**src/rtl/pwm_peripheral.sv**
```systemverilog
// pwm_peripheral: multi-channel PWM generator driven by the SPI register block.
// A clock prescaler and an 8-bit period counter (0..254) set the PWM frequency.
// Every channel compares the period counter against a shared active duty value.
// period_start pulses for one clk after each period wrap.
// Optional feature macro: PWM_SYNC_UPDATE_EN. When it is defined, the active duty
// is reloaded only at the period wrap, so changes are glitch-free. When it is
// undefined, the active duty follows the duty input every clk.
module pwm_peripheral #(
   parameter int unsigned NUM_CH   = 8,
   parameter int unsigned PRESCALE = 10
) (
   input  logic              clk,
   input  logic              rst_n,
   input  logic [NUM_CH-1:0] out_en,
   input  logic [NUM_CH-1:0] pwm_en,
   input  logic [7:0]        duty,
   output logic [NUM_CH-1:0] pwm_out,
   output logic              period_start
);

   localparam int unsigned PRE_W = (PRESCALE > 1) ? $clog2(PRESCALE) : 1;
   localparam int unsigned CNT_W = 8;

   localparam logic [PRE_W-1:0] PRE_LAST  = PRE_W'(PRESCALE - 1);
   localparam logic [CNT_W-1:0] CNT_LAST  = CNT_W'(254);
   localparam logic [CNT_W-1:0] DUTY_FULL = CNT_W'(255);

   logic [PRE_W-1:0]  pre_cnt;
   logic [CNT_W-1:0]  pwm_cnt;
   logic [CNT_W-1:0]  duty_act;
   logic              tick_c;
   logic              wrap_c;
   logic              pwm_hi_c;
   logic [NUM_CH-1:0] next_out_c;

   // Tick and wrap strobes decoded from the current counter values
   always_comb begin
      tick_c   = 1'b0;
      wrap_c   = 1'b0;
      pwm_hi_c = 1'b0;
      tick_c   = (pre_cnt == PRE_LAST);
      wrap_c   = tick_c && (pwm_cnt == CNT_LAST);
      pwm_hi_c = (duty_act == DUTY_FULL) || (pwm_cnt < duty_act);
   end

   // Prescaler: counts 0..PRESCALE-1 and wraps on each tick
   always_ff @(posedge clk) begin
      if (!rst_n) begin
         pre_cnt <= '0;
      end else if (tick_c) begin
         pre_cnt <= '0;
      end else begin
         pre_cnt <= pre_cnt + PRE_W'(1);
      end
   end

   // Period counter: advances on tick, runs 0..254 and wraps
   always_ff @(posedge clk) begin
      if (!rst_n) begin
         pwm_cnt <= '0;
      end else if (wrap_c) begin
         pwm_cnt <= '0;
      end else if (tick_c) begin
         pwm_cnt <= pwm_cnt + CNT_W'(1);
      end
   end

   // Period start strobe: one clk high right after the wrap edge
   always_ff @(posedge clk) begin
      if (!rst_n) begin
         period_start <= 1'b0;
      end else begin
         period_start <= wrap_c;
      end
   end

`ifdef PWM_SYNC_UPDATE_EN
   // Active duty is reloaded only at the wrap, so the running period completes unchanged
   always_ff @(posedge clk) begin
      if (!rst_n) begin
         duty_act <= '0;
      end else if (wrap_c) begin
         duty_act <= duty;
      end
   end
`else
   // Active duty follows the register every clk; runt or stretched pulses are allowed
   always_ff @(posedge clk) begin
      if (!rst_n) begin
         duty_act <= '0;
      end else begin
         duty_act <= duty;
      end
   end
`endif

   // Per-channel output select: disabled -> 0, static mode -> 1, PWM mode -> compare
   always_comb begin
      next_out_c = '0;
      for (int i = 0; i < NUM_CH; i++) begin
         if (!out_en[i]) begin
            next_out_c[i] = 1'b0;
         end else if (!pwm_en[i]) begin
            next_out_c[i] = 1'b1;
         end else begin
            next_out_c[i] = pwm_hi_c;
         end
      end
   end

   // Output pins are registered
   always_ff @(posedge clk) begin
      if (!rst_n) begin
         pwm_out <= '0;
      end else begin
         pwm_out <= next_out_c;
      end
   end

endmodule

```
**config.mk**
```make
export PLATFORM = ihp-sg13g2
export DESIGN_NAME = pwm_peripheral
export DESIGN_NICKNAME = d
export VERILOG_FILES = /design/src/rtl/pwm_peripheral.sv
export SDC_FILE = /design/constraint.sdc
export NUM_CORES = 1
export LEC_CHECK = 0
export ABC_AREA = 0
export BUFFER_PORTS_ARGS = -buffer_cell sg13g2_buf_2
export CAP_MARGIN = 5
export CORE_MARGIN = 20
export CORE_UTILIZATION = 49
export DETAILED_ROUTE_END_ITERATION = 8
export GPL_ROUTABILITY_DRIVEN = 0
export PLACE_DENSITY = 0.77
export SLEW_MARGIN = 30
export SYNTH_ARGS = -nofsm -noshare
export SYNTH_HDL_FRONTEND = slang
export SYNTH_SLANG_ARGS = --single-unit
```
**constraint.sdc**
```tcl
create_clock -name clk -period 1.2 [get_ports clk]
set_clock_uncertainty 0.2 [all_clocks]
set_input_delay 0.06 -clock clk [delete_from_list [all_inputs] [get_ports clk]]
set_output_delay 0.06 -clock clk [all_outputs]
set_load 0.005 [all_outputs]
```
Word level (Yosys, flattened, before mapping)
Cells that the tools add are included.
{"block": "totals", "register_bits": 29, "latchBits": 0, "ramBits": 0, "rom_bits": 0, "input_bits": 26, "output_inout_bits": 9, "word_cells": 39, "memories": 0}
{"block": "classes", "addsub": 2, "mul": 0, "div_mod_pow": 0, "magnitude_cmp": 1, "n_eq_ne": 3, "shifts": 0, "n_mux": 8, "bitwise_logic": 1, "n_reduce_logical": 12}
{"operator": "$eq 8x8->1 const B", "count": 2}
{"operator": "$reduce_and 2->1", "count": 8}
{"operator": "$add 8x1->8 const B", "count": 1}
{"operator": "$lt 8x8->1", "count": 1}
{"operator": "$mux 1", "count": 8}
{"operator": "$add 4x1->4 const B", "count": 1}
{"operator": "$eq 4x4->1 const B", "count": 1}
{"operator": "$reduce_or 2->1", "count": 2}
{"operator": "$logic_and 1x1->1", "count": 1}
{"operator": "$logic_or 1x1->1", "count": 1}
{"operator": "$not 1->1", "count": 1}

Logic depth before layout (Yosys ltp)
Gate-level depths: netlist (run 1).
{"block": "depth", "ltp_word": 3, "ltp_mapped": 7, "mapped_depth_nobuf": 5}

Least setup slack after synthesis (run 1)
No wires, ideal clock.
{"block": "synth_timing", "path_kind": "flip-flop to flip-flop", "startpoint": "register pre_cnt[0]", "endpoint": "register pwm_cnt[6]", "setup_ns": 0.120, "t_arrival_ns": 0.947, "t_required_ns": 0.880, "path_slack_ns": -0.067, "stages_incl_launch_ff": 8, "path_buffers": 2, "period_less_slack_ns": 1.267, "cell_sequence": "dfrbpq_1 -> nor2b_2 -> and2_2 -> buf_8 -> nand4_1 -> o21ai_1 -> buf_4 -> nor2_2"}
{"block": "synth_via", "elab_chain_len": 3}
{"element": "from (decl)", "line": "28", "text": "logic [PRE_W-1:0] pre_cnt;"}
{"element": "from (signal assigned)", "line": "53", "text": "pre_cnt <= pre_cnt + PRE_W'(1);"}
{"element": "$eq 4x4->1 *", "line": "41", "text": "tick_c = (pre_cnt == PRE_LAST);"}
{"element": "$logic_and 1x1->1", "line": "42", "text": "wrap_c = tick_c && (pwm_cnt == CNT_LAST);"}
{"element": "$reduce_or 2->1 (no line)"}
{"element": "to (signal assigned)", "line": "64", "text": "pwm_cnt <= pwm_cnt + CNT_W'(1);"}
{"element": "to (decl)", "line": "29", "text": "logic [CNT_W-1:0] pwm_cnt;"}
Mark *: on every way between the ends. The rest lies on a longest branch, timed or not.
A chain may end at the register's enable or synchronous reset.

Worst setup path after layout (run 1)
{"block": "layout_timing", "startpoint": "register pwm_cnt[2]", "endpoint": "register pwm_out[5]"}
{"block": "layout_via", "elab_chain_len": 3}
{"element": "$lt 8x8->1", "line": "43", "text": "pwm_hi_c = (duty_act == DUTY_FULL) || (pwm_cnt < duty_act);"}
{"element": "$logic_or 1x1->1", "line": "43"}
{"element": "$mux 1", "line": "103", "text": "end else if (!pwm_en[i]) begin"}
{"element": "to (signal assigned)", "line": "116", "text": "pwm_out <= next_out_c;"}
{"element": "to (decl)", "line": "17", "text": "output logic [NUM_CH-1:0] pwm_out,"}
Every way passes these cells.

==> results of run 1 <==
==> power by group <==
| group | switching, W | internal, W | total, W |
|---|---|---|---|
| sequential | 0.0000122 | 0.00135 | 0.00136 |
| combinational | 0.0000775 | 0.000112 | 0.000190 |
| clock | 0.000245 | 0.000281 | 0.000525 |
==> worst paths after layout <==
kind                   start          end  slack (ns)
setup / recovery  pwm_cnt[2]   pwm_out[5]       -0.12
hold / removal       duty[2]  duty_act[2]        0.17
setup reg to reg  pwm_cnt[2]   pwm_out[5]       -0.12
hold reg to reg   pwm_cnt[0]   pwm_cnt[0]        0.18
==> registers in the layout (all words and copies together), names as in the netlist <==
signal,count
pre_cnt,4
pwm_out,8
period_start,1
duty_act,8
pwm_cnt,8
==> routing by layer <==
layer,vias to the layer above,GRT usage
Metal1,763,-
Metal2,674,0.2027
Metal3,60,0.08324
Metal4,0,0.006061
Metal5,-,0
==> through the flow <==
step | setup WS (ns) | TNS, ns | std cells | power [W] | util
floorplan | -0.008406 | -0.05995 | 177 | 0.001429 | -
global placement | 0.01364 | 0 | 226 | 0.001487 | 0.6587
detailed placement | -0.04136 | -0.4863 | 226 | 0.001493 | 0.6587
CTS | -0.07893 | -0.5561 | 266 | 0.002065 | 0.7709
global route | -0.1597 | -1.550 | 275 | 0.002143 | 0.8061
finish | -0.1214 | -0.8981 | 275 | 0.002073 | 0.8061
==> final cells by class <==
type | count | area share
Inverter | 6 | 0.008108
Tie cell | 29 | 0.05225
Multi-Input combinational cell | 107 | 0.2896
Clock buffer | 9 | 0.03243
Timing Repair Buffer | 92 | 0.2581
Sequential cell | 29 | 0.3554
Clock inverter | 3 | 0.004054
==> kinds of logic (layout without fill, tap and decap cells) <==
group,Yosys count,after routing,synth area share
xor gates and xnor gates,10,10,0.05450
buffers and inverters,12,110,0.03747
AOI/OAI and AO/OA,14,14,0.05778
other,1,29,0.002725
DFF,29,29,0.5334
and+or+nand+nor,83,83,0.3141
==> cells in the mapped netlist, drive strengths merged <==
cell / instances / area [um2]
nand2b: 11 / 99.79
nand2: 4 / 29.03
nor2b: 4 / 43.55
nor4: 1 / 10.89
and4: 10 / 145.2
buf: 6 / 67.13
nand3: 10 / 90.72
inv: 6 / 32.66
nor2: 14 / 130.6
xor2: 3 / 43.55
a221oi: 2 / 29.03
xnor2: 7 / 101.6
a21oi: 1 / 9.072
nand4: 6 / 65.32
a22oi: 9 / 97.64
nor3: 2 / 18.14
and3: 1 / 12.70
dfrbpq: 29 / 1421
nand3b: 2 / 25.40
tiehi: 1 / 7.258
and2: 18 / 165.1
o21ai: 2 / 18.14
==> what timing repair did <==
| action | in CTS | in global routing |
|---|---|---|
| hold buffers | 23 | 6 |
| resized for setup | 1 | 12 |
| endpoints found under the hold margin | 29 | 16 |
| setup buffers | 5 | 3 |
| setup endpoints to repair | 16 | 17 |
| pin swaps | 23 | 10 |
==> worst max-delay path: cells and delay by family, from the launching register on <==
family,cells,cell delay (ns)
AO/OA/AOI/OAI,1,0.17
buffers and inverters,2,0.24
flip-flops,1,0.20
AND/OR/NAND/NOR,4,0.40
==> results_dict.tcl, run 1 <==
set metrics [dict create \
    rsz0062_at_grt "true" \
    cp_slowest_cell "dfrbpq_2" \
    grt_pass1_wl_um 9180 \
    die_y_um 113.7 \
    dr_wl_metal3_um 2277 \
    drc 0 \
    grt_max_degree 9 \
    p_per_area_nw_per_um2 514.7 \
    place_area_um2 3291 \
    row_count 18 \
    irDropWorstVdd_v 0.002798 \
    clkLatencyLatePin_ns 0.22 \
    die_w_um 113.7 \
    coreArea_um2 4997 \
    slew-limit-headroom 0.9132 \
    drive_gt1_frac 0.2655 \
    ys_warn_count 1 \
    hold_path.class "in2reg" \
    tap_cells 0 \
    drt-total-wl_um 6311 \
    ys_ff_latch 29 \
    cp_max_fo 8 \
    seq_area_frac_synth 0.5334 \
    final_cell_mix "buf_2 (38), tiehi (29), dlygate4sd3_1 (29)" \
    hold_viol_final 0 \
    fin_crit_sh 1.101 \
    r2r_cells 7 \
    grt_pass1_vias 1366 \
    cp-end-kind "register" \
    path_cells "nand2b_2 > buf_1 > nand3_1 > a221oi_1 > buf_2 > nand3_1 > and4_1" \
    layout_setup_ws_ns -0.1214 \
    min_delay_path_depth 3 \
    post_synth.cell_area_avg_um2 17.88 \
    clkSlewWorstSetupHoldPaths_ns 0.04 \
    fin_crit_ns 1.321 \
    leakage_nw 93.77 \
    syn_inst 149 \
    n_antenna_cell 0 \
    antenna_found_initial 0 \
    die-area_um2 12930 \
    cts_tree "done" \
    drv_fanout 0 \
    start_util 0.5330 \
    vias_per_cell 5.444 \
    routed.top_layer "Metal4" \
    htreeDepth 3 \
    grt.overflow.total 0 \
    seqCellArea_um2 1432 \
    initialDrtViolationCount 139 \
    layout_commonest_cell "buf_2" \
    syn2layout_area_growth_pct 51.23 \
    metal2_length_um 3654 \
    slew_viol_final 0 \
    arrival_ns 1.23 \
    drt_pre_antenna_iters 4 \
    fin_nets 300 \
    ys_types 27 \
    worst-setup-path-type "reg2reg" \
    startpoint_type "register" \
    syn_area_um2 2664 \
    cpMostUsedCell "nand3_1" \
    status "complete, but fails checks" \
    drtAntennaViolNets 0 \
    metal4_length_um 379 \
    worstMarginPinSlew_ns 0.2177 \
    clock-root-buffer "buf_4" \
    postLayoutCellArea_um2 4028 \
    multi_input_area_um2 1167 \
    dp_hpwl_um 4133 \
    clock_path_buffers 2 \
    ios 35 \
    cts_buffers 9 \
    vias 1497 \
    fmax_ghz 0.7568 \
    cp_slowest_stage_delay_ns 0.20 \
    setup_viol_count_final 15 \
    wl_per_cell_um 22.95 \
    cap_viol_max_count 0 \
    cts_sinks 29 \
    grt_use_total 0.06884 \
    violations "negative setup slack" \
    fin_worst_hold_slack_ns 0.1652 \
    port_buffers 34 \
    final.fill_count 193 \
    crit_required_ns 1.11 \
]
No activity file was read; power rests on OpenSTA's default activity.
==> run 2: changes to the inputs <==
- CORE_UTILIZATION: 49 -> 35
- PLACE_DENSITY: 0.77 -> unset
- RECOVER_POWER: unset -> 50
==> run 2 against run 1 <==
Compared with the run above:
- the run still ends with negative setup slack unresolved
- critical path depth stayed put
- cell count is 1.1% higher
- sequential share of layout area is 0.40 points higher
- combinational power is 6% lower
- die area is 25% higher
- count of clock-buffer cells in the layout is 4 higher
- global-route usage is 2.0 points lower
- via count is 10% lower
- setup slack better by 0.085 ns
- largest cell class unchanged
- largest power group unchanged
==> results_dict.tcl, run 2 (same netlist as run 1, synthesis figures left out) <==
set metrics [dict create \
    p_comb_frac 0.084 \
    reg2reg_from "pre_cnt[3]" \
    drtAntennaViolNets 0 \
    hp-start "duty[3]" \
    p_per_area_nw_per_um2 529.4 \
    layout_commonest_cell "buf_1" \
    irDropWorstVdd_v 0.003423 \
    metal4_length_um 82 \
    p_sw_frac 0.1603 \
    start_util 0.3687 \
    min_delay_path_depth 3 \
    clkSlewWorstSetupHoldPaths_ns 0.04 \
    crit_start "pre_cnt[3]" \
    fin_cells 278 \
    setup_tns_ns -0.1628 \
    cts_tree "done" \
    cap_viol_max_count 0 \
    layout_setup_ws_ns -0.03664 \
    worstMarginPinSlew_ns 0.2388 \
    fmax_ghz 0.8086 \
    drv_fanout 0 \
    initialDrtViolationCount 52 \
    final_cell_mix "buf_1 (38), tiehi (29), buf_2 (29)" \
    crit_required_ns 1.10 \
    grt_use_total 0.04918 \
    fin_crit_ns 1.237 \
    final.fill_count 420 \
    hold_path.class "in2reg" \
    rsz0062_at_grt "true" \
    dp_hpwl_um 3870 \
    coreArea_um2 7225 \
    dr_wl_metal3_um 2302 \
    cts_buffers 9 \
    cp-end-kind "register" \
    slew_viol_final 0 \
    startpoint_type "register" \
    fin_worst_hold_slack_ns 0.1660 \
    grt_max_degree 9 \
    hold_viol_final 0 \
    arrival_ns 1.14 \
    drt-total-wl_um 5403 \
    p_int_w 0.001770 \
    clock_power_share 0.273 \
    worst-setup-path-type "reg2reg" \
    antenna_found_initial 0 \
    fin_crit_sh 1.031 \
    clock-root-buffer "buf_4" \
    wl_per_cell_um 19.44 \
    grt_pass1_wl_um 8474 \
    drt_pre_antenna_iters 3 \
    leakage_nw 222.2 \
    die_w_um 127.2 \
    fin_nets 299 \
    drc 0 \
    vias_per_cell 4.845 \
    numPlacedInstances 229 \
    r2r_cells 7 \
    timing.rr.end "pwm_cnt[5]" \
    port_buffers 34 \
    row_count 22 \
    grt_pass1_vias 1408 \
    min_to "duty_act[3]" \
    n_antenna_cell 0 \
    violations "negative setup slack" \
    slew-limit-headroom 0.9048 \
    die_y_um 127.2 \
    ios 35 \
    p_switching_w 0.0003380 \
    clkLatencyLatePin_ns 0.22 \
    tap_cells 0 \
    grt.overflow.total 0 \
    p_seq_frac 0.643 \
    htreeDepth 3 \
    r2r_slack_ns -0.04 \
    vias 1347 \
    p_total_w 0.002109 \
    status "complete, but fails checks" \
    setup_viol_count_final 10 \
    cp_max_fo 3 \
    syn2layout_area_growth_pct 49.52 \
    cts_sinks 29 \
    clock_path_buffers 2 \
    drive_gt1_frac 0.2230 \
    top_regs "duty_act (8), pwm_cnt (8), pwm_out (8)" \
    metal2_length_um 3018 \
    die-area_um2 16190 \
]
==> run 2: changes by cell type in the layout (fill, tap and decap cells not counted) <==
cell           change
nand2_2            +1
nor2_2             -2
buf_1             +16
a21oi_1            -1
nand2b_2           -1
nor4_1             +1
nand2b_1           +1
nor2_1             +2
nor4_2             -1
nand2_1            -1
buf_2              -9
a21oi_2            +1
dlygate4sd3_1      -4
==> run 2: final cells by class <==
cell class / instances / area, um2 / share of cell area
clock inverters: 3 / 16.33 / 0.004100
inverters: 6 / 32.66 / 0.008200
repair buffers: 91 / 979.8 / 0.2460
multi-input cells: 107 / 1152 / 0.2893
clock buffers: 13 / 159.7 / 0.04009
flip-flops and latches: 29 / 1432 / 0.3595
tie cells: 29 / 210.5 / 0.05285
==> run 2: worst max-delay path, cell delays in order, from the launching register on <==
cell and delay, ns:
dfrbpq_1 0.19, nor2b_2 0.13, and2_2 0.13, buf_1 0.08, buf_1 0.08, nand4_1 0.13, xnor2_1 0.13, nor2_2 0.06
==> run 2: per-layer routing <==
metal	track usage	vias up	part of all wire
Metal5	0	-	0
Metal2	0.1242	566	0.56
Metal4	0	0	0.015
Metal1	-	767	-
Metal3	0.07824	14	0.43
==> run 2: stage by stage <==
stage,area [um2],utilization,setup WS [ns]
6_report,3983,0.5512,-0.03664
5_1_grt,3983,0.5512,-0.1231
4_1_cts,3955,0.5475,-0.01183
3_5_place_dp,3329,0.4608,-0.05034
3_3_place_gp,3329,0.4608,-0.008670
2_1_floorplan,2869,-,-0.008406
==> run 2: worst max-delay path by stage <==
stage / end / cells after the start
global route: pwm_out[2] / 6
CTS: pwm_out[2] / 6
detailed placement: pwm_out[2] / 6
global placement: pwm_out[5] / 6
finish: pwm_cnt[5] / 7
floorplan: pwm_cnt[6] / 7
==> run 2: power groups by stage <==
| stage | Clock [W] | Sequential, W | Combinational, W |
|---|---|---|---|
| after CTS | 0.000596 | 0.00136 | 0.000178 |
| after global routing | 0.000646 | 0.00136 | 0.000196 |
| after global placement | 0 | 0.00137 | 0.000126 |
| after floorplan | 0 | 0.00137 | 0.0000589 |
| final | 0.000575 | 0.00136 | 0.000178 |
| after detailed placement | 0 | 0.00137 | 0.000128 |
==> run 2: what timing repair did <==
| item | 4_1_cts | 5_1_grt |
|---|---|---|
| setup buffers | 5 | 4 |
| hold buffers | 25 | 0 |
| pin swaps | 13 | 17 |
| endpoints found under the hold margin | 29 | 0 |
| resized for setup | 3 | 6 |
| endpoints found under the setup margin | 16 | 17 |
==> run 3: changes to the inputs <==
- CELL_PAD_IN_SITES_DETAIL_PLACEMENT: unset -> 0
- CELL_PAD_IN_SITES_GLOBAL_PLACEMENT: unset -> 2
- PLACE_DENSITY_LB_ADDON: unset -> 0.1
- clock period: 1.2 -> 1.4 ns (I/O delays scaled with it)
==> run 3 against run 2 <==
Compared with the run above:
- the flow now finishes without violations
- sequential cell count is the same
- clock power down 24%
- routed wire length is 3.3% lower
- fmax shrank 5.2%
- total power fell by 17%
- core utilization down 3.2 points
- combinational power down 21%
- setup slack improved by 0.13 ns
- sequential power down 15%
- sequential share of layout area grew 1.9 points
- non-clock buffer count down 18
- via count decreased by 5.2%
- critical path type unchanged
- critical endpoint is now pwm_out[3]
- largest power group unchanged
==> results_dict.tcl, run 3 (same netlist as run 1, synthesis figures left out) <==
set metrics [dict create \
    grt_pass1_vias 1391 \
    cts_buffers 9 \
    row_count 22 \
    fmax_ghz 0.7663 \
    drt-total-wl_um 5226 \
    grt.overflow.total 0 \
    clock_path_buffers 2 \
    n_antenna_cell 0 \
    ios 35 \
    vias 1277 \
    cts_tree "done" \
    cp_max_fo 8 \
    drc 0 \
    cp_slowest_cell "dfrbpq_1" \
    start_util 0.3687 \
    clkSlewWorstSetupHoldPaths_ns 0.04 \
    drive_gt1_frac 0.1797 \
    clkLatencyLatePin_ns 0.22 \
    worst-setup-path-type "reg2reg" \
    cpMostUsedCell "a221oi_1" \
    antenna_found_initial 0 \
    drv_fanout 0 \
    irDropWorstVdd_v 0.003005 \
    crit_required_ns 1.31 \
    wl_per_cell_um 20.41 \
    hold_path.class "reg2reg" \
    fin_cells 256 \
    grt_max_degree 9 \
    fin_nets 281 \
    numPlacedInstances 219 \
    worstMarginPinSlew_ns 0.3285 \
    cap_viol_max_count 0 \
    fin_crit_ns 1.305 \
    path_cells "nand2b_1 > a221oi_1 > a221oi_1 > buf_1 > nand3_1 > and4_1" \
    status "finished clean" \
    p_total_w 0.001743 \
    tap_cells 0 \
    drt_pre_antenna_iters 4 \
    vias_per_cell 4.988 \
    slew-limit-headroom 0.8690 \
    syn2layout_area_growth_pct 40.87 \
    rsz0062_at_grt "false" \
    p_per_area_nw_per_um2 464.4 \
    initialDrtViolationCount 63 \
    grt_use_total 0.04982 \
    grt_pass1_wl_um 8496 \
    cp_slowest_stage_delay_ns 0.23 \
    port_buffers 34 \
    clock-root-buffer "buf_4" \
    coreArea_um2 7225 \
    drtAntennaViolNets 0 \
    startpoint_type "register" \
    cts_resized 0 \
    setup_viol_count_final 0 \
    cts_sinks 29 \
    final_cell_mix "dfrbpq_1 (29), tiehi (29), dlygate4sd3_1 (25), buf_2 (25), buf_1 (22)" \
    fin_crit_sh 0.9321 \
    top_regs "duty_act (8), pwm_cnt (8), pwm_out (8)" \
    die_y_um 127.2 \
    slew_viol_final 0 \
    die_w_um 127.2 \
    dp_hpwl_um 3909 \
    setup_tns_ns 0 \
    hold_viol_final 0 \
    cp-end-kind "register" \
    die-area_um2 16190 \
    leakage_nw 234.5 \
    final.fill_count 430 \
    htreeDepth 3 \
    arrival_ns 1.21 \
]
-- run 3: layout make-up --
cell class	instances	area (um2)	area share
sequential	29	1421	0.3786
multi-input combinational	107	1132	0.3017
timing repair buffer	73	809.2	0.2157
tie	29	210.5	0.05609
clock buffer	9	130.6	0.03482
inverter	6	32.66	0.008704
clock inverter	3	16.33	0.004352
-- run 3: report_power, final --
| part | internal [W] | switching [W] |
|---|---|---|
| Combinational | 0.0000834 | 0.0000575 |
| Sequential | 0.00115 | 0.0000107 |
| Clock | 0.000240 | 0.000198 |
-- run 3: final timing paths --
check / from / endpoint / slack [ns] / cells past startpoint
worst min-delay path: pre_cnt[3] / pre_cnt[3] / 0.14 / 2
worst min register to register: pre_cnt[3] / pre_cnt[3] / 0.14 / 2
worst max-delay path: pwm_cnt[2] / pwm_out[3] / 0.1 / 6
worst max register to register: pwm_cnt[2] / pwm_out[3] / 0.1 / 6
-- run 3: routing by layer --
layer / global-route usage / wire (um) / up-vias
Metal1: - / - / 726
Metal2: 0.1304 / 2953 / 537
Metal3: 0.07579 / 2208 / 14
Metal4: 0 / 64 / 0
Metal5: 0 / 0 / -
-- run 3: timing repair --
action	4_1_cts	5_1_grt
endpoints found under the hold margin	25	0
hold buffers	25	0
setup buffers	0	0
-- run 3: per-stage QoR --
step                cell area, um2  hold slack [ns]    util  setup slack (ns)
global route                  3752           0.1569  0.5193           0.01238
floorplan                     2867         -0.03872       -            0.1333
global placement              3219          0.02599  0.4455            0.1229
finish                        3752           0.1360  0.5193           0.09508
CTS                           3774           0.1433  0.5224           0.09745
detailed placement            3219          0.02743  0.4455            0.1063
-- run 3: critical path: cells and delay by family, from the launching register on --
kind / cells / cell delay, ns
DFF: 1 / 0.23
AOI/OAI and AO/OA: 2 / 0.22
buffers and inverters: 1 / 0.19
and+or+nand+nor: 3 / 0.35
